--- src/rtl/datapath_sequencer.sv ---
// Multi-cycle sequencer: accepts one RISC-V word at a time, decodes ADD/SUB/ADDI
// and drives the DataPath control inputs through DECODE, EXEC and WB.

`ifndef ADD
`define ADD 7'd1
`endif
`ifndef SUB
`define SUB 7'd2
`endif

module datapath_sequencer #(
  parameter int CNT_W = 32
) (
  input  logic             clk,
  input  logic             rst_n,
  input  logic             instr_valid,
  output logic             instr_ready,
  input  logic [31:0]      instr,
  input  logic             stall,
  output logic [6:0]       dp_op,
  output logic [4:0]       dp_addr_a,
  output logic [4:0]       dp_addr_b,
  output logic [4:0]       dp_addr_d,
  output logic [31:0]      dp_immed,
  output logic             dp_y_sel,
  output logic             dp_write,
  output logic             done,
  output logic             illegal,
  output logic             busy,
  output logic [CNT_W-1:0] retired
);

  localparam logic [2:0] IDLE   = 3'd0;
  localparam logic [2:0] DECODE = 3'd1;
  localparam logic [2:0] EXEC   = 3'd2;
  localparam logic [2:0] WB     = 3'd3;
  localparam logic [2:0] TRAP   = 3'd4;

  logic [2:0]  state;
  logic [2:0]  state_next;
  logic [31:0] instr_q;

  logic        dec_legal;
  logic [6:0]  dec_op;
  logic [31:0] dec_immed;
  logic        dec_y_sel;

  logic [6:0]  opcode;
  logic [2:0]  funct3;
  logic [6:0]  funct7;

  assign opcode = instr_q[6:0];
  assign funct3 = instr_q[14:12];
  assign funct7 = instr_q[31:25];

  always_comb begin
    dec_legal = 1'b0;
    dec_op    = `ADD;
    dec_immed = 32'd0;
    dec_y_sel = 1'b0;
    if (opcode == 7'b0110011 && funct3 == 3'b000) begin
      if (funct7 == 7'b0000000) begin
        dec_legal = 1'b1;
        dec_op    = `ADD;
      end else if (funct7 == 7'b0100000) begin
        dec_legal = 1'b1;
        dec_op    = `SUB;
      end
    end else if (opcode == 7'b0010011 && funct3 == 3'b000) begin
      dec_legal = 1'b1;
      dec_op    = `ADD;
      dec_y_sel = 1'b1;
      dec_immed = {{20{instr_q[31]}}, instr_q[31:20]};
    end
  end

  always_comb begin
    state_next = state;
    case (state)
      IDLE:    if (instr_valid) state_next = DECODE;
      DECODE:  state_next = dec_legal ? EXEC : TRAP;
      EXEC:    if (!stall) state_next = WB;
      WB:      state_next = IDLE;
      TRAP:    state_next = IDLE;
      default: state_next = IDLE;
    endcase
  end

  always_ff @(posedge clk or negedge rst_n) begin
    if (!rst_n) state <= IDLE;
    else        state <= state_next;
  end

  always_ff @(posedge clk or negedge rst_n) begin
    if (!rst_n)                            instr_q <= 32'd0;
    else if (state == IDLE && instr_valid) instr_q <= instr;
  end

  // Operand registers load on the DECODE->EXEC step and otherwise hold, so
  // they stay stable through WB and keep their last values in IDLE and TRAP.
  always_ff @(posedge clk or negedge rst_n) begin
    if (!rst_n) begin
      dp_op     <= 7'd0;
      dp_addr_a <= 5'd0;
      dp_addr_b <= 5'd0;
      dp_addr_d <= 5'd0;
      dp_immed  <= 32'd0;
      dp_y_sel  <= 1'b0;
    end else if (state == DECODE && dec_legal) begin
      dp_op     <= dec_op;
      dp_addr_a <= instr_q[19:15];
      dp_addr_b <= instr_q[24:20];
      dp_addr_d <= instr_q[11:7];
      dp_immed  <= dec_immed;
      dp_y_sel  <= dec_y_sel;
    end
  end

  always_ff @(posedge clk or negedge rst_n) begin
    if (!rst_n)           retired <= '0;
    else if (state == WB) retired <= retired + CNT_W'(1);
  end

  // Status outputs decode the state directly so an async reset clears them at once.
  assign instr_ready = (state == IDLE) && rst_n;
  assign busy        = (state != IDLE);
  assign done        = (state == WB);
  assign illegal     = (state == TRAP);
  assign dp_write    = (state == WB) && (dp_addr_d != 5'd0);

endmodule

--- config.mk ---
export PLATFORM = asap7
export DESIGN_NAME = datapath_sequencer
export DESIGN_NICKNAME = d
export VERILOG_FILES = /design/src/rtl/datapath_sequencer.sv
export SDC_FILE = /design/constraint.sdc
export NUM_CORES = 1
export LEC_CHECK = 0
export ABC_AREA = 0
export BUFFER_PORTS_ARGS = -buffer_cell BUFx4_ASAP7_75t_R
export CAP_MARGIN = 15
export CORE_MARGIN = 2
export CORE_UTILIZATION = 37
export CORNER = BC
export CTS_CLUSTER_SIZE = 10
export DETAILED_ROUTE_END_ITERATION = 16
export GPL_ROUTABILITY_DRIVEN = 0
export HOLD_SLACK_MARGIN = 15.0
export PLACE_DENSITY = 0.6
export SLEW_MARGIN = 25
export SYNTH_ARGS = -nofsm -noshare
export SYNTH_HDL_FRONTEND = slang
export SYNTH_SLANG_ARGS = --single-unit
export TNS_END_PERCENT = 1
--- constraint.sdc ---
# times in ps, capacitances in fF
create_clock -name clk -period 510 [get_ports clk]
set_input_delay 76.5 -clock clk [delete_from_list [all_inputs] [get_ports clk]]
set_output_delay 76.5 -clock clk [all_outputs]
set_load 2 [all_outputs]
--- asap7_excerpts/config.mk ---
# Some lines of asap7/config.mk
# The design's config.mk overrides what is set with ?=.
export DONT_USE_CELLS          = *x1p*_ASAP7* *xp*_ASAP7*
export DONT_USE_CELLS          += SDF* ICG*
export IO_PLACER_H             ?= M4
export IO_PLACER_V             ?= M5
export PLACE_DENSITY ?= 0.60
export MIN_ROUTING_LAYER       ?= M2
export MIN_CLK_ROUTING_LAYER   ?= M4
export MAX_ROUTING_LAYER       ?= M7
--- asap7_excerpts/tech.lef ---
# Some lines of asap7/lef/asap7_tech_1x_201209.lef
LAYER M1
  TYPE ROUTING ;
  DIRECTION VERTICAL ;
  PITCH 0.036 ;
  WIDTH 0.018 ;
END M1
LAYER M2
  TYPE ROUTING ;
  DIRECTION HORIZONTAL ;
  WIDTH 0.018 ;
  PITCH 0.045 0.036 ;
END M2
LAYER M3
  TYPE ROUTING ;
  DIRECTION VERTICAL ;
  PITCH 0.036 ;
  WIDTH 0.018 ;
END M3
LAYER M4
  TYPE ROUTING ;
  DIRECTION HORIZONTAL ;
  PITCH 0.048 ;
  WIDTH 0.024 ;
END M4
LAYER M5
  TYPE ROUTING ;
  DIRECTION VERTICAL ;
  PITCH 0.048 ;
  WIDTH 0.024 ;
END M5
LAYER M6
  TYPE ROUTING ;
  DIRECTION HORIZONTAL ;
  PITCH 0.064 ;
  WIDTH 0.032 ;
END M6
LAYER M7
  TYPE ROUTING ;
  DIRECTION VERTICAL ;
  PITCH 0.064 ;
  WIDTH 0.032 ;
  TYPE ROUTING ;
  DIRECTION VERTICAL ;
END M7
# Some lines of asap7/lef/asap7sc7p5t_28_R_1x_220121a.lef
SITE asap7sc7p5t
  CLASS CORE ;
  SIZE 0.054 BY 0.270 ;
END asap7sc7p5t
--- asap7_excerpts/setRC.tcl ---
# Some lines of asap7/setRC.tcl
# kohm/um and fF/um, for estimates until the routed wires are extracted.
set_layer_rc -layer M2 -resistance 4.62311E-02 -capacitance 1.84542E-01
set_layer_rc -layer M3 -resistance 3.63251E-02 -capacitance 1.53955E-01
set_layer_rc -layer M4 -resistance 2.03083E-02 -capacitance 1.89434E-01
set_layer_rc -layer M5 -resistance 1.93005E-02 -capacitance 1.71593E-01
set_layer_rc -layer M6 -resistance 1.18619E-02 -capacitance 1.76146E-01
set_layer_rc -layer M7 -resistance 1.25311E-02 -capacitance 1.47030E-01
set_wire_rc -signal -resistance 3.23151E-02 -capacitance 1.73323E-01
set_wire_rc -clock -resistance 5.13971E-02 -capacitance 1.44549E-01
--- asap7_excerpts/cells.lib ---
/* Parts of the Liberty data used for synthesis and timing (excerpt, values as in the source). It
   holds, for a selection of cell families, the type with the most instances after synthesis (run
   1). Some cells of the worst setup path after layout (run 1) are included. Delay tables are given
   for some arcs of that path, cut to the rows and columns near its slews and loads. Of an arc's
   conditions, only those that set its delay on the path are kept. Further tables are examples, with
   their first few index points only. All files have the units and conditions of the first. Other
   cells, attributes and tables are omitted. */
/* asap7/lib/NLDM/asap7sc7p5t_INVBUF_RVT_FF_nldm_220122.lib.gz */
library (asap7sc7p5t_INVBUF_RVT_FF_nldm_211120) {
  delay_model : table_lookup;
  capacitive_load_unit (1,ff);
  leakage_power_unit : "1pW";
  time_unit : "1ps";
  voltage_unit : "1V";
  nom_temperature : 0;
  nom_voltage : 0.77;
  operating_conditions (PVT_0P77V_0C) {
    process : 1;
    temperature : 0;
    voltage : 0.77;
  }
  lu_table_template (delay_template_7x7_x1) {
    variable_1 : input_net_transition;
    variable_2 : total_output_net_capacitance;
  }
  power_lut_template (power_template_7x7_x1) {
    variable_1 : input_transition_time;
    variable_2 : total_output_net_capacitance;
  }
  cell (BUFx2_ASAP7_75t_R) {
    area : 0.0729;
    leakage_power () {
      value : 86.9786;
    }
    pin (Y) {
      direction : output;
      function : "A";
    }
    pin (A) {
      direction : input;
      capacitance : 0.577042;
      rise_capacitance : 0.577042;
      fall_capacitance : 0.576706;
    }
  }
  cell (BUFx4_ASAP7_75t_R) {
    area : 0.10206;
    pin (Y) {
      direction : output;
      function : "A";
      timing () {
        related_pin : "A";
        timing_sense : positive_unate;
        timing_type : combinational;
        cell_rise (delay_template_7x7_x1) {
          index_1 ("5, 10, 20");
          index_2 ("2.88, 5.76");
          values ( \
            "17.9418, 20.6091", \
            "19.4929, 22.2241", \
            "22.6094, 25.2545" \
          );
        }
      }
    }
    pin (A) {
      direction : input;
      capacitance : 0.581966;
      rise_capacitance : 0.581966;
      fall_capacitance : 0.581489;
    }
  }
  cell (INVx1_ASAP7_75t_R) {
    area : 0.04374;
    leakage_power () {
      value : 32.6162;
    }
    pin (Y) {
      direction : output;
      function : "!A";
      timing () {
        related_pin : "A";
        timing_sense : negative_unate;
        timing_type : combinational;
        cell_rise (delay_template_7x7_x1) {
          index_1 ("40, 80, 160");
          index_2 ("1.44, 2.88");
          values ( \
            "15.3862, 21.4407", \
            "20.7902, 28.861", \
            "28.3053, 39.0587" \
          );
        }
        cell_fall (delay_template_7x7_x1) {
          index_1 ("10, 20, 40");
          index_2 ("2.88, 5.76, 11.52, 23.04");
          values ( \
            "11.3697, 17.9746, 31.2557, 57.8164", \
            "14.3589, 21.2492, 34.4354, 61.0358", \
            "18.6943, 27.2499, 40.9069, 67.4718" \
          );
        }
      }
      internal_power () {
        related_pin : "A";
        rise_power (power_template_7x7_x1) {
          index_1 ("5, 10, 20");
          index_2 ("0.72, 1.44");
          values ( \
            "0.156114, 0.160783", \
            "0.150311, 0.153121", \
            "0.152338, 0.153436" \
          );
        }
      }
    }
    pin (A) {
      direction : input;
      capacitance : 0.683716;
      rise_capacitance : 0.683678;
      fall_capacitance : 0.683716;
    }
  }
}
/* asap7/lib/NLDM/asap7sc7p5t_OA_RVT_FF_nldm_211120.lib.gz */
library (asap7sc7p5t_OA_RVT_FF_nldm_211120) {
  lu_table_template (delay_template_7x7_x1) {
    variable_1 : input_net_transition;
    variable_2 : total_output_net_capacitance;
  }
  cell (OA21x2_ASAP7_75t_R) {
    area : 0.10206;
    pin (Y) {
      direction : output;
      function : "(A1 * B) + (A2 * B)";
      timing () {
        related_pin : "B";
        timing_sense : positive_unate;
        timing_type : combinational;
        when : "(A1 * !A2)";
        cell_rise (delay_template_7x7_x1) {
          index_1 ("20, 40");
          index_2 ("1.44, 2.88, 5.76");
          values ( \
            "18.9316, 21.4773, 25.8598", \
            "21.713, 24.3251, 28.7729" \
          );
        }
      }
    }
    pin (A1) {
      direction : input;
      capacitance : 0.618357;
      rise_capacitance : 0.61012;
      fall_capacitance : 0.618357;
    }
    pin (A2) {
      direction : input;
      capacitance : 0.64849;
      rise_capacitance : 0.64849;
      fall_capacitance : 0.648421;
    }
    pin (B) {
      direction : input;
      capacitance : 0.636321;
      rise_capacitance : 0.636321;
      fall_capacitance : 0.629252;
    }
  }
}
/* asap7/lib/NLDM/asap7sc7p5t_SIMPLE_RVT_FF_nldm_211120.lib.gz */
library (asap7sc7p5t_SIMPLE_RVT_FF_nldm_250407) {
  lu_table_template (delay_template_7x7) {
    variable_1 : input_net_transition;
    variable_2 : total_output_net_capacitance;
  }
  cell (OR3x1_ASAP7_75t_R) {
    area : 0.08748;
    pin (Y) {
      direction : output;
      function : "(A) + (B) + (C)";
      timing () {
        related_pin : "C";
        timing_sense : positive_unate;
        timing_type : combinational;
        cell_fall (delay_template_7x7) {
          index_1 ("40, 80, 160");
          index_2 ("2.88, 5.76, 11.52, 23.04");
          values ( \
            "31.9081, 39.4055, 53.1461, 79.8719", \
            "36.1276, 43.787, 57.6517, 84.5071", \
            "43.2339, 51.0964, 65.1403, 92.0723" \
          );
        }
      }
    }
    pin (A) {
      direction : input;
      capacitance : 0.653695;
      rise_capacitance : 0.653695;
      fall_capacitance : 0.652467;
    }
    pin (B) {
      direction : input;
      capacitance : 0.613187;
      rise_capacitance : 0.60146;
      fall_capacitance : 0.613187;
    }
    pin (C) {
      direction : input;
      capacitance : 0.646268;
      rise_capacitance : 0.633163;
      fall_capacitance : 0.646268;
    }
  }
}
/* asap7/lib/NLDM/asap7sc7p5t_SEQ_RVT_FF_nldm_220123.lib */
library (asap7sc7p5t_SEQ_RVT_FF_nldm_220123) {
  lu_table_template (delay_template_7x7) {
    variable_1 : input_net_transition;
    variable_2 : total_output_net_capacitance;
  }
  power_lut_template (passive_power_template_7x1) {
    variable_1 : input_transition_time;
  }
  cell (DFFASRHQNx1_ASAP7_75t_R) {
    area : 0.37908;
    leakage_power () {
      value : 190.671;
    }
    pin (QN) {
      direction : output;
      function : "IQN";
      timing () {
        related_pin : "CLK";
        timing_sense : non_unate;
        timing_type : rising_edge;
        cell_rise (delay_template_7x7) {
          index_1 ("20, 40, 80");
          index_2 ("2.88, 5.76");
          values ( \
            "50.5411, 60.2201", \
            "54.4694, 64.1477", \
            "59.6159, 69.2883" \
          );
        }
      }
    }
    pin (CLK) {
      direction : input;
      capacitance : 0.503152;
      rise_capacitance : 0.503152;
      fall_capacitance : 0.502958;
      internal_power () {
        when : "(!D * !RESETN * !SETN * !QN)";
        rise_power (passive_power_template_7x1) {
          index_1 ("5, 10");
          values ( \
            "0.3345, 0.32966" \
          );
        }
      }
    }
    pin (D) {
      direction : input;
      capacitance : 0.623429;
      rise_capacitance : 0.623429;
      fall_capacitance : 0.620511;
    }
    pin (RESETN) {
      direction : input;
      capacitance : 0.802909;
      rise_capacitance : 0.802909;
      fall_capacitance : 0.800303;
    }
    pin (SETN) {
      direction : input;
      capacitance : 1.16446;
      rise_capacitance : 1.16211;
      fall_capacitance : 1.16446;
    }
    ff (IQN,IQNN) {
      clear : "!SETN";
      clocked_on : "CLK";
      next_state : "!D";
      preset : "!RESETN";
    }
  }
}
* Use of the excerpt's cells after synthesis (run 1)
** Instances and area
- DFFASRHQNx1 :: number 97, total area 36.771 sq um
- INVx1 :: number 85, total area 3.718 sq um
- BUFx2 :: number 41, total area 2.989 sq um
- OR3x1 :: number 19, total area 1.662 sq um
- OA21x2 :: number 17, total area 1.735 sq um
- other types (23) :: number 197, total area 21.710 sq um
- all cells :: number 456, total area 68.584 sq um

* Slew, load and delay along the final worst setup path (run 1)
Loads are pin plus wire capacitance. Wire resistance can move a delay away from a plain table lookup.
** Launch
- Kind :: register to output
- Launch clock arrival :: 48.3 ps
** Arc by arc
- DFFASRHQNx1 :: pins CLK -> QN, edge in and out rise -> rise, input wire delay 0.0 ps, input transition 20.3 ps, load capacitance 4.07 fF, cell delay 54.4 ps
- INVx1 :: pins A -> Y, edge in and out rise -> fall, input wire delay 0.3 ps, input transition 35.3 ps, load capacitance 6.76 fF, cell delay 27.6 ps
- OR3x1 :: pins C -> Y, edge in and out fall -> fall, input wire delay 0.6 ps, input transition 41.1 ps, load capacitance 10.16 fF, cell delay 49.2 ps
- INVx1 :: pins A -> Y, edge in and out fall -> rise, input wire delay 0.9 ps, input transition 58.1 ps, load capacitance 2.34 fF, cell delay 22.1 ps
- OA21x2 :: pins B -> Y, edge in and out rise -> rise, input wire delay 0.4 ps, input transition 27.8 ps, load capacitance 0.78 fF, cell delay 18.8 ps
- BUFx4 :: pins A -> Y, edge in and out rise -> rise, input wire delay 0.0 ps, input transition 7.0 ps, load capacitance 2.59 fF, cell delay 18.2 ps
** End of the path
- Arrival time :: 241.2 ps
- Data required time :: 433.5 ps
- Slack :: 192.3 ps

==> results of run 1 <==
[cells by family (layout without fill, tap and decap cells)]
kind of cell	count (synthesis)	count (layout)	synth area share
compound gates	68	68	0.106
simple gates	129	129	0.181
other cells	2	102	0.00128
buf+inv	130	222	0.104
flops	97	97	0.536
xor+xnor	30	30	0.0714
[metrics by stage]
stage / cells / utilization / cell area [um^2] / hold slack, ps / total power (W)
final: 746 / 0.483 / 86.7 / 39.1 / 0.000598
after global placement: 731 / 0.473 / 84.9 / 38.4 / 0.000426
after global routing: 746 / 0.483 / 86.7 / 39.4 / 0.000620
after CTS: 746 / 0.483 / 86.7 / 39.0 / 0.000602
after floorplan: 556 / - / 73.0 / 37.0 / 0.000383
after detailed placement: 731 / 0.473 / 84.9 / 38.9 / 0.000427
[worst max-delay path, cell delays in order, from the launching register on]
cell,delay (ps)
DFFASRHQNx1_ASAP7_75t_R,54
INVx1_ASAP7_75t_R,28
OR3x1_ASAP7_75t_R,49
INVx1_ASAP7_75t_R,22
OA21x2_ASAP7_75t_R,19
BUFx4_ASAP7_75t_R,18
[sequential cells by signal, indices dropped and copies added (netlist names)]
signal,count
dp_y_sel,1
dp_addr_d,5
dp_addr_b,5
instr_q,32
dp_addr_a,5
retired,32
dp_op,2
state,3
dp_immed,12
[final cells by class]
class                   instances  area share
well taps                      98      0.0330
repair buffers                122       0.144
tie cells                     102      0.0515
clock inverters                 3     0.00303
clock buffers                  12      0.0180
multi-input cells             227       0.284
flip-flops and latches         97       0.424
inverters                      85      0.0429
[cells in the mapped netlist]
cell                     instances
BUFx2_ASAP7_75t_R               41
BUFx3_ASAP7_75t_R                3
DFFASRHQNx1_ASAP7_75t_R         97
OR2x2_ASAP7_75t_R                6
OR4x2_ASAP7_75t_R                1
OA31x2_ASAP7_75t_R               1
OR4x1_ASAP7_75t_R               32
NAND3x1_ASAP7_75t_R              2
INVx1_ASAP7_75t_R               85
AND5x1_ASAP7_75t_R               1
AND4x1_ASAP7_75t_R               1
TIEHIx1_ASAP7_75t_R              1
AND3x1_ASAP7_75t_R               6
XNOR2x2_ASAP7_75t_R             24
TIELOx1_ASAP7_75t_R              1
BUFx6f_ASAP7_75t_R               1
NOR3x1_ASAP7_75t_R               1
AO31x2_ASAP7_75t_R               1
OR5x1_ASAP7_75t_R               13
OA21x2_ASAP7_75t_R              17
AO21x1_ASAP7_75t_R              33
NAND2x1_ASAP7_75t_R              2
OAI21x1_ASAP7_75t_R              4
OR3x1_ASAP7_75t_R               19
AND2x2_ASAP7_75t_R               6
XNOR2x1_ASAP7_75t_R              6
OAI22x1_ASAP7_75t_R             12
NOR2x1_ASAP7_75t_R              39
[routing by layer]
metal | vias to the layer above | share of wire | global-route usage | wire length, um
M7 | - | 0 | 0 | 0
M2 | 2588 | 0.39 | 0.138 | 587
M3 | 291 | 0.45 | 0.107 | 670
M1 | 1724 | - | - | -
M4 | 72 | 0.12 | 0.0285 | 175
M6 | 0 | 0 | 0 | 0
M5 | 0 | 0.043 | 0.0185 | 65
[path summary, 6_finish.rpt]
| kind | startpoint | to | slack [ps] | depth (start not counted) |
|---|---|---|---|---|
| setup / recovery | state[2]$_DFFE_PN0P_ | dp_write | 192 | 5 |
| hold / removal | dp_immed[2]$_DFFE_PN0P_ | dp_immed[2]$_DFFE_PN0P_ | 39 | 1 |
| setup reg to reg | instr_q[14]$_DFFE_PN0P_ | state[1]$_DFFE_PN0P_ | 237 | 4 |
| hold reg to reg | dp_immed[2]$_DFFE_PN0P_ | dp_immed[2]$_DFFE_PN0P_ | 39 | 1 |
| max in group asynchronous | rst_n | instr_q[28]$_DFFE_PN0P_ | 405 | 1 |
| min in group asynchronous | rst_n | retired[31]$_DFFE_PN0P_ | 54 | 1 |
[power by group through the flow]
stage               registers [W]  logic, W  clock network [W]
finish                   0.000271  0.000149           0.000178
global route             0.000273  0.000158           0.000189
CTS                      0.000271  0.000150           0.000181
detailed placement       0.000277  0.000150                  0
global placement         0.000277  0.000149                  0
floorplan                0.000272  0.000111                  0
==> out/metrics.csv, run 1 <==
stage,metric,value,unit
clock_tree,Clock Root Buffer,BUFx4_ASAP7_75t_R,
global_route,overflow left after global routing,0,
global_route,wire length of the first global-routing pass,2350,um
sta,count of final setup violators,0,
clock_tree,buffers inserted during post-CTS setup optimization,0,
clock_tree,total clock buffers created by CTS,9,
routing,antenna-violating nets left,0,
power_and_ir_drop,share of power burned in the clock network,0.297,
power_and_ir_drop,worst-case vdd ir drop,1.77,mV
clock_tree,Bufs on Longest Clock Path,2,
clock_tree,Skew-Pair Late Insertion Delay,50,ps
job,max-cap violations,0,
power_and_ir_drop,part of the total power dissipated in combinational logic,0.250,
sta,transition at the pin with the smallest max-transition slack,234,ps
routing,aggregate routed wire length,1500,um
cells_and_area,"commonest cells after routing, fill and taps aside","131 x BUFx4_ASAP7_75t_R, 97 x DFFASRHQNx1_ASAP7_75t_R, 97 x TIEHIx1_ASAP7_75t_R, 85 x INVx1_ASAP7_75t_R, 39 x NOR2x1_ASAP7_75t_R",
logic_synthesis,cells taking the most area after synthesis,"DFFASRHQNx1_ASAP7_75t_R 54%, XNOR2x2_ASAP7_75t_R 5.6%, INVx1_ASAP7_75t_R 5.4%",
sta,final hold viol count,0,
power_and_ir_drop,standby leakage power,42.1,nW
cells_and_area,diode insertion count for antenna repair,0,
sta,Slew Limit Fails,0,
cells_and_area,"most common cell after layout, fill and taps aside",BUFx4_ASAP7_75t_R,
run_status,outcome,completed,
clock_tree,post-cts sizing count,0,
power_and_ir_drop,Psw,0.000206,W
sta,unrepaired setup endpoints after global routing,false,
min_path,type of the worst min-delay path,reg2reg,
power_and_ir_drop,Flop pwr share,0.453,
floorplanning,area of the die,310,um^2
cells_and_area,share of layout cells above drive strength 1,0.298,
critical_path,Worst Path Arrival,241,ps
critical_path,nature of the critical path startpoint,register,
routing,total via count after detailed routing,4675,
logic_synthesis,sequential fraction of the synthesis area,0.536,
routing,routed vias/inst,6.27,
global_route,maximum number of pins on one net before global-route repair,99,
logic_synthesis,Post-Synthesis Mean Instance Area,0.150,um^2
placement,Port Buffer Count,122,
power_and_ir_drop,sw frac,0.345,
power_and_ir_drop,pwr/cell area,6900,nW/um^2
logic_synthesis,Unique masters post-synth,28,
global_route,All-Layer GR Usage,0.0593,
critical_path,type of the worst setup path,reg2out,
logic_synthesis,"FF+latch count, synth",97,
critical_path,peak fanout along the critical path,11,
routing,first-pass iteration count of the detailed router,3,
routing,number of violations reported at the end of detailed-routing iteration 0,127,
placement,DPL Wire Length,1130,um
sta,part of the cycle the worst path needs,0.623,
floorplanning,Placeable Area,179,um^2
cells_and_area,area taken by multi-input logic gates,24.6,um^2
floorplanning,die height,17.6,um
floorplanning,initial standard-cell utilization of the core,0.382,
logic_synthesis,cell accounting for the most synthesized area,DFFASRHQNx1_ASAP7_75t_R,
cells_and_area,final-stage net count,680,
sta,worst-case headroom to the max-slew limit,0.270,
sta,worst clock skew,3.78,ps
floorplanning,total I/O pin count,128,
sta,fmax,3150,MHz
cells_and_area,Fill cells,977,
critical_path,worst endpoint required time,434,ps
logic_synthesis,area fraction of the dominant cell type after synthesis,0.536,
routing,final routed DRC violation total,0,
placement,Post-Place Worst Slack,217,ps
clock_tree,CTS clock-pin slew for the worst setup and hold paths,21,ps
logic_synthesis,YS warnings,1,
global_route,number of global-route vias before repair,4311,
routing,drt wl/cell,2.01,um
floorplanning,die width,17.6,um
critical_path,Crit. End Element,output pin,
clock_tree,H-tree level count,3,
cells_and_area,area delta synth->final,26.4,%
clock_tree,CTS sink count,97,
sta,final sum of negative setup slack,0,ps
clock_tree,clock tree from TritonCTS,built,
clock_tree,CTS Hold Buffers Added,0,
sta,"Min Clock Period, post-route",318,ps
logic_synthesis,Post-Synthesis Cell Area,68.6,um^2
power_and_ir_drop,internal power,0.000392,W
sta,least setup slack across all paths after layout,192,ps
floorplanning,Placement Rows,49,
logic_synthesis,post-synthesis cell count,456,
cells_and_area,FF+latch area,36.8,um^2
Note: power is estimated with default switching activity, not from simulation.
==> run 2, diff against run 1 <==
PLACE_DENSITY = 0.62   (was 0.6)
clock period = 265 ps   (was 510 ps; I/O delays follow)
==> run 2 against run 1 <==
  * Via count is 4.4% higher
  * Clock power grew 86%
  * Cell count rose by 9.0%
  * Combinational power is 110% higher
  * Final area rose by 6.0%
  * Hold slack lost 22 ps
  * Setup slack worse by 170 ps
  * Global-route usage up 0.083 points
  * Sequential share of layout area shrank 2.4 points
  * First-iteration DRC count fell by 3.9%
  * Non-clock buffer count is 66 higher
  * Total power increased by 94%
==> out/metrics.csv, run 2 (synthesis results as in run 1) <==
stage,metric,value,unit
sta,transition at the pin with the smallest max-transition slack,154,ps
critical_path,R2R cell count,4,
min_path,launch instance of the worst min-delay path,instr[20],
floorplanning,area of the die,310,um^2
global_route,wire length of the first global-routing pass,2400,um
clock_tree,Bufs on Longest Clock Path,2,
floorplanning,Placement Rows,49,
routing,total via count after detailed routing,4879,
placement,Post-Place Worst Slack,48.6,ps
cells_and_area,Non-Filler Instances,813,
clock_tree,Skew-Pair Late Insertion Delay,51,ps
min_path,Hold Path Stages,3,
sta,Slew Limit Fails,0,
clock_tree,Clock Root Buffer,BUFx4_ASAP7_75t_R,
critical_path,Worst R2R Setup Slack,44,ps
floorplanning,total I/O pin count,128,
critical_path,Worst Path Arrival,207,ps
sta,worst clock skew,4.09,ps
routing,routed vias/inst,6.00,
power_and_ir_drop,pwr/cell area,12600,nW/um^2
sta,worst-case headroom to the max-slew limit,0.518,
placement,cell count after placement,738,
cells_and_area,"most common cell after layout, fill and taps aside",BUFx4_ASAP7_75t_R,
global_route,All-Layer GR Usage,0.0601,
critical_path,Reg2Reg Capture Point,retired[27]$_DFFE_PN0P_,
global_route,maximum number of pins on one net before global-route repair,69,
cells_and_area,share of layout cells above drive strength 1,0.364,
routing,final routed DRC violation total,0,
placement,Port Buffer Count,122,
clock_tree,clock tree from TritonCTS,built,
power_and_ir_drop,standby leakage power,45.2,nW
run_status,outcome,completed,
clock_tree,H-tree level count,3,
floorplanning,die height,17.6,um
routing,first-pass iteration count of the detailed router,3,
cells_and_area,Fill cells,905,
power_and_ir_drop,worst-case vdd ir drop,3.46,mV
job,max-cap violations,0,
sta,unrepaired setup endpoints after global routing,false,
sta,count of final setup violators,0,
min_path,worst hold endpoint,instr_q[20]$_DFFE_PN0P_,
global_route,overflow left after global routing,0,
floorplanning,Placeable Area,179,um^2
cells_and_area,final-stage net count,746,
clock_tree,buffers inserted during post-CTS setup optimization,0,
cells_and_area,Top Registers,"instr_q x32, retired x32, dp_immed x12",
global_route,number of global-route vias before repair,4578,
routing,number of violations reported at the end of detailed-routing iteration 0,122,
sta,least setup slack across all paths after layout,18.6,ps
clock_tree,total clock buffers created by CTS,9,
clock_tree,post-cts sizing count,0,
min_path,type of the worst min-delay path,in2reg,
critical_path,r2r startpoint,retired[6]$_DFFE_PN0P_,
clock_tree,CTS sink count,97,
critical_path,Crit. End Element,output pin,
floorplanning,initial standard-cell utilization of the core,0.382,
sta,part of the cycle the worst path needs,0.930,
critical_path,worst endpoint required time,225,ps
routing,antenna-violating nets left,0,
cells_and_area,area delta synth->final,34.0,%
critical_path,type of the worst setup path,reg2out,
sta,final sum of negative setup slack,0,ps
critical_path,nature of the critical path startpoint,register,
clock_tree,CTS clock-pin slew for the worst setup and hold paths,23,ps
sta,final hold viol count,0,
critical_path,peak fanout along the critical path,8,
routing,aggregate routed wire length,1560,um
critical_path,CP Launch Point,state[2]$_DFFE_PN0P_,
cells_and_area,diode insertion count for antenna repair,0,
placement,DPL Wire Length,1170,um
sta,fmax,4060,MHz
routing,drt wl/cell,1.92,um
sta,"Min Clock Period, post-route",246,ps
cells_and_area,"commonest cells after routing, fill and taps aside","131 x BUFx4_ASAP7_75t_R, 97 x DFFASRHQNx1_ASAP7_75t_R, 97 x TIEHIx1_ASAP7_75t_R, 85 x INVx1_ASAP7_75t_R, 59 x BUFx2_ASAP7_75t_R",
floorplanning,die width,17.6,um
[run 2: cell type report]
class	count	area [um^2]	share of cell area
sequential	97	36.8	0.400
multi-input combinational	227	24.6	0.268
timing repair buffer	188	17.4	0.189
tie	102	4.46	0.0485
inverter	85	3.72	0.0404
tap	98	2.86	0.0311
clock buffer	10	1.15	0.0125
clock inverter	6	0.991	0.0108
[run 2: worst max-delay path by stage]
stage,end,depth (start not counted)
after floorplan,retired[28]$_DFFE_PN0P_,5
after global placement,retired[26]$_DFFE_PN0P_,4
after detailed placement,retired[27]$_DFFE_PN0P_,4
after CTS,dp_write,5
after global routing,dp_write,5
final,dp_write,5
[run 2: critical path: stages, from the launching register on]
cell and delay (ps):
DFFASRHQNx1_ASAP7_75t_R 55, INVx1_ASAP7_75t_R 27, OR3x1_ASAP7_75t_R 28, INVx1_ASAP7_75t_R 11, OA21x2_ASAP7_75t_R 17, BUFx4_ASAP7_75t_R 18
[run 2: layer usage]
metal | wire length (um) | track usage | vias up
M2 | 594 | 0.135 | 2662
M6 | 0 | 0 | 0
M4 | 172 | 0.0255 | 72
M5 | 77 | 0.0218 | 0
M3 | 715 | 0.114 | 289
M7 | 0 | 0 | -
M1 | - | - | 1856
[run 2: per-stage QoR]
step / total power, W / area, um^2 / utilization / hold slack [ps]
2_1_floorplan: 0.000737 / 73.0 / - / 22.8
3_3_place_gp: 0.000820 / 85.5 / 0.477 / 38.6
3_5_place_dp: 0.000822 / 85.5 / 0.477 / 39.1
4_1_cts: 0.00116 / 90.4 / 0.504 / 15.0
5_1_grt: 0.00120 / 91.9 / 0.513 / 14.8
6_report: 0.00116 / 91.9 / 0.513 / 17.6
[run 2: power breakdown]
group          switching, W  internal [W]  total (W)
Combinational      0.000153      0.000155   0.000308
Sequential        0.0000649      0.000455   0.000520
Clock              0.000207      0.000125   0.000331
[run 2: timing repair]
item | 4_1_cts | 5_1_grt
hold buffers | 38 | 21
endpoints found under the setup margin | 0 | 0
endpoints found under the hold margin | 61 | 21
==> run 3, diff against run 2 <==
CORE_UTILIZATION = 49   (was 37)
PLACE_DENSITY = 0.78   (was 0.62)
==> run 3 against run 2 <==
  * Combinational power is 2% lower
  * Sequential share of layout area is 0.92 points higher
  * Largest cell class unchanged
  * Global-route usage is 1.4 points higher
==> out/metrics.csv, run 3 (synthesis results as in run 1) <==
stage,metric,value,unit
critical_path,Reg2Reg Capture Point,retired[26]$_DFFE_PN0P_,
routing,number of violations reported at the end of detailed-routing iteration 0,155,
sta,Slew Limit Fails,0,
sta,count of final setup violators,0,
floorplanning,Placement Rows,43,
min_path,type of the worst min-delay path,in2reg,
routing,aggregate routed wire length,1490,um
routing,routed vias/inst,6.20,
cells_and_area,diode insertion count for antenna repair,0,
sta,worst clock skew,3.56,ps
cells_and_area,share of layout cells above drive strength 1,0.343,
floorplanning,die height,15.8,um
sta,part of the cycle the worst path needs,0.926,
sta,fmax,4080,MHz
sta,"Min Clock Period, post-route",245,ps
run_status,outcome,completed,
clock_tree,CTS sink count,97,
job,max-cap violations,0,
cells_and_area,area delta synth->final,31.0,%
critical_path,r2r startpoint,retired[6]$_DFFE_PN0P_,
clock_tree,Skew-Pair Late Insertion Delay,49,ps
sta,final sum of negative setup slack,0,ps
power_and_ir_drop,pwr/cell area,13100,nW/um^2
cells_and_area,Final Cell Area,89.9,um^2
placement,placement-stage cell area,85.2,um^2
floorplanning,initial standard-cell utilization of the core,0.502,
power_and_ir_drop,overall power,0.00118,W
critical_path,type of the worst setup path,reg2out,
placement,DPL Wire Length,1140,um
floorplanning,Placeable Area,137,um^2
routing,final routed DRC violation total,0,
sta,unrepaired setup endpoints after global routing,false,
power_and_ir_drop,standby leakage power,44.6,nW
cells_and_area,"most common cell after layout, fill and taps aside",BUFx4_ASAP7_75t_R,
critical_path,R2R cell count,4,
sta,transition at the pin with the smallest max-transition slack,129,ps
clock_tree,total clock buffers created by CTS,9,
floorplanning,area of the die,251,um^2
critical_path,capture point of the critical path,dp_write,
global_route,All-Layer GR Usage,0.0741,
critical_path,Worst Path Arrival,206,ps
routing,antenna-violating nets left,0,
clock_tree,Clock Root Buffer,BUFx4_ASAP7_75t_R,
clock_tree,CTS Hold Buffers Added,35,
clock_tree,buffers inserted during post-CTS setup optimization,0,
critical_path,peak fanout along the critical path,8,
global_route,maximum number of pins on one net before global-route repair,58,
cells_and_area,Fill cells,743,
cells_and_area,final-stage net count,724,
clock_tree,CTS clock-pin slew for the worst setup and hold paths,21,ps
routing,total via count after detailed routing,4832,
floorplanning,die width,15.8,um
cells_and_area,"commonest cells after routing, fill and taps aside","131 x BUFx4_ASAP7_75t_R, 97 x DFFASRHQNx1_ASAP7_75t_R, 97 x TIEHIx1_ASAP7_75t_R, 85 x INVx1_ASAP7_75t_R, 39 x NOR2x1_ASAP7_75t_R",
global_route,wire length of the first global-routing pass,2400,um
critical_path,nature of the critical path startpoint,register,
clock_tree,clock tree from TritonCTS,built,
cells_and_area,Top Registers,"instr_q x32, retired x32, dp_immed x12",
global_route,number of global-route vias before repair,4591,
clock_tree,Bufs on Longest Clock Path,2,
routing,first-pass iteration count of the detailed router,4,
sta,final hold viol count,0,
routing,drt wl/cell,1.92,um
critical_path,Crit. End Element,output pin,
critical_path,worst endpoint required time,225,ps
clock_tree,H-tree level count,3,
cells_and_area,area taken by multi-input logic gates,24.6,um^2
critical_path,Worst R2R Setup Slack,43,ps
floorplanning,total I/O pin count,128,
placement,Port Buffer Count,122,
cells_and_area,FF+latch area,36.8,um^2
clock_tree,post-cts sizing count,0,
sta,worst-case headroom to the max-slew limit,0.597,
min_path,Hold Path Stages,3,
critical_path,CP Launch Point,state[2]$_DFFE_PN0P_,
power_and_ir_drop,worst-case vdd ir drop,6.16,mV
global_route,overflow left after global routing,0,
## run 3: cell count changes in the layout (fill, tap and decap cells not counted)
cell and change:
BUFx6f_ASAP7_75t_R +1, INVx5_ASAP7_75t_R -1, BUFx12_ASAP7_75t_R +1, BUFx3_ASAP7_75t_R -1, BUFx2_ASAP7_75t_R -22, INVx4_ASAP7_75t_R -1
BUFx8_ASAP7_75t_R +2, INVx3_ASAP7_75t_R +1, CKINVDCx5p33_ASAP7_75t_R -2
## run 3: power breakdown
group	internal (W)	leakage (nW)	total (W)	switching [W]
sequential	0.000456	10.2	0.000521	0.0000656
clock	0.000172	1.61	0.000354	0.000182
combinational	0.000150	32.8	0.000301	0.000151
## run 3: final cells by class
| cell class | instances | area share |
|---|---|---|
| Timing Repair Buffer | 166 | 0.176 |
| Tap cell | 86 | 0.0279 |
| Tie cell | 102 | 0.0497 |
| Clock inverter | 3 | 0.00260 |
| Inverter | 85 | 0.0414 |
| Sequential cell | 97 | 0.409 |
| Multi-Input combinational cell | 227 | 0.274 |
| Clock buffer | 13 | 0.0193 |
## run 3: worst max-delay path, cell delays in order (launching register included)
cell                     delay, ps
DFFASRHQNx1_ASAP7_75t_R         55
INVx1_ASAP7_75t_R               26
OR3x1_ASAP7_75t_R               27
INVx1_ASAP7_75t_R               11
OA21x2_ASAP7_75t_R              18
BUFx4_ASAP7_75t_R               18
## run 3: worst min path at each step
stage | start | end | slack [ps]
2_1_floorplan | rst_n | dp_addr_a[0]$_DFFE_PN0P_ | 23
3_3_place_gp | dp_op[1]$_DFFE_PN0P_ | dp_op[1]$_DFFE_PN0P_ | 38
3_5_place_dp | dp_immed[6]$_DFFE_PN0P_ | dp_immed[6]$_DFFE_PN0P_ | 39
4_1_cts | instr[26] | instr_q[26]$_DFFE_PN0P_ | 16
5_1_grt | instr[5] | instr_q[5]$_DFFE_PN0P_ | 15
6_report | instr[8] | instr_q[8]$_DFFE_PN0P_ | 18
## run 3: stage by stage
stage / hold WS [ps] / util / instances / setup WS (ps)
finish: 17.9 / 0.657 / 779 / 19.7
detailed placement: 39.0 / 0.623 / 726 / 47.8
floorplan: 22.8 / - / 556 / 62.6
global placement: 38.3 / 0.623 / 726 / 51.8
CTS: 16.4 / 0.656 / 777 / 16.7
global route: 15.1 / 0.657 / 779 / 8.54
## run 3: routing by layer
layer	share of wire	wire length (um)	vias to the layer above	track usage
M2	0.35	523	2605	0.159
M1	-	-	1812	-
M6	0	0	0	0
M7	0	0	-	0
M3	0.48	717	332	0.147
M4	0.12	174	83	0.0338
M5	0.052	78	0	0.0243
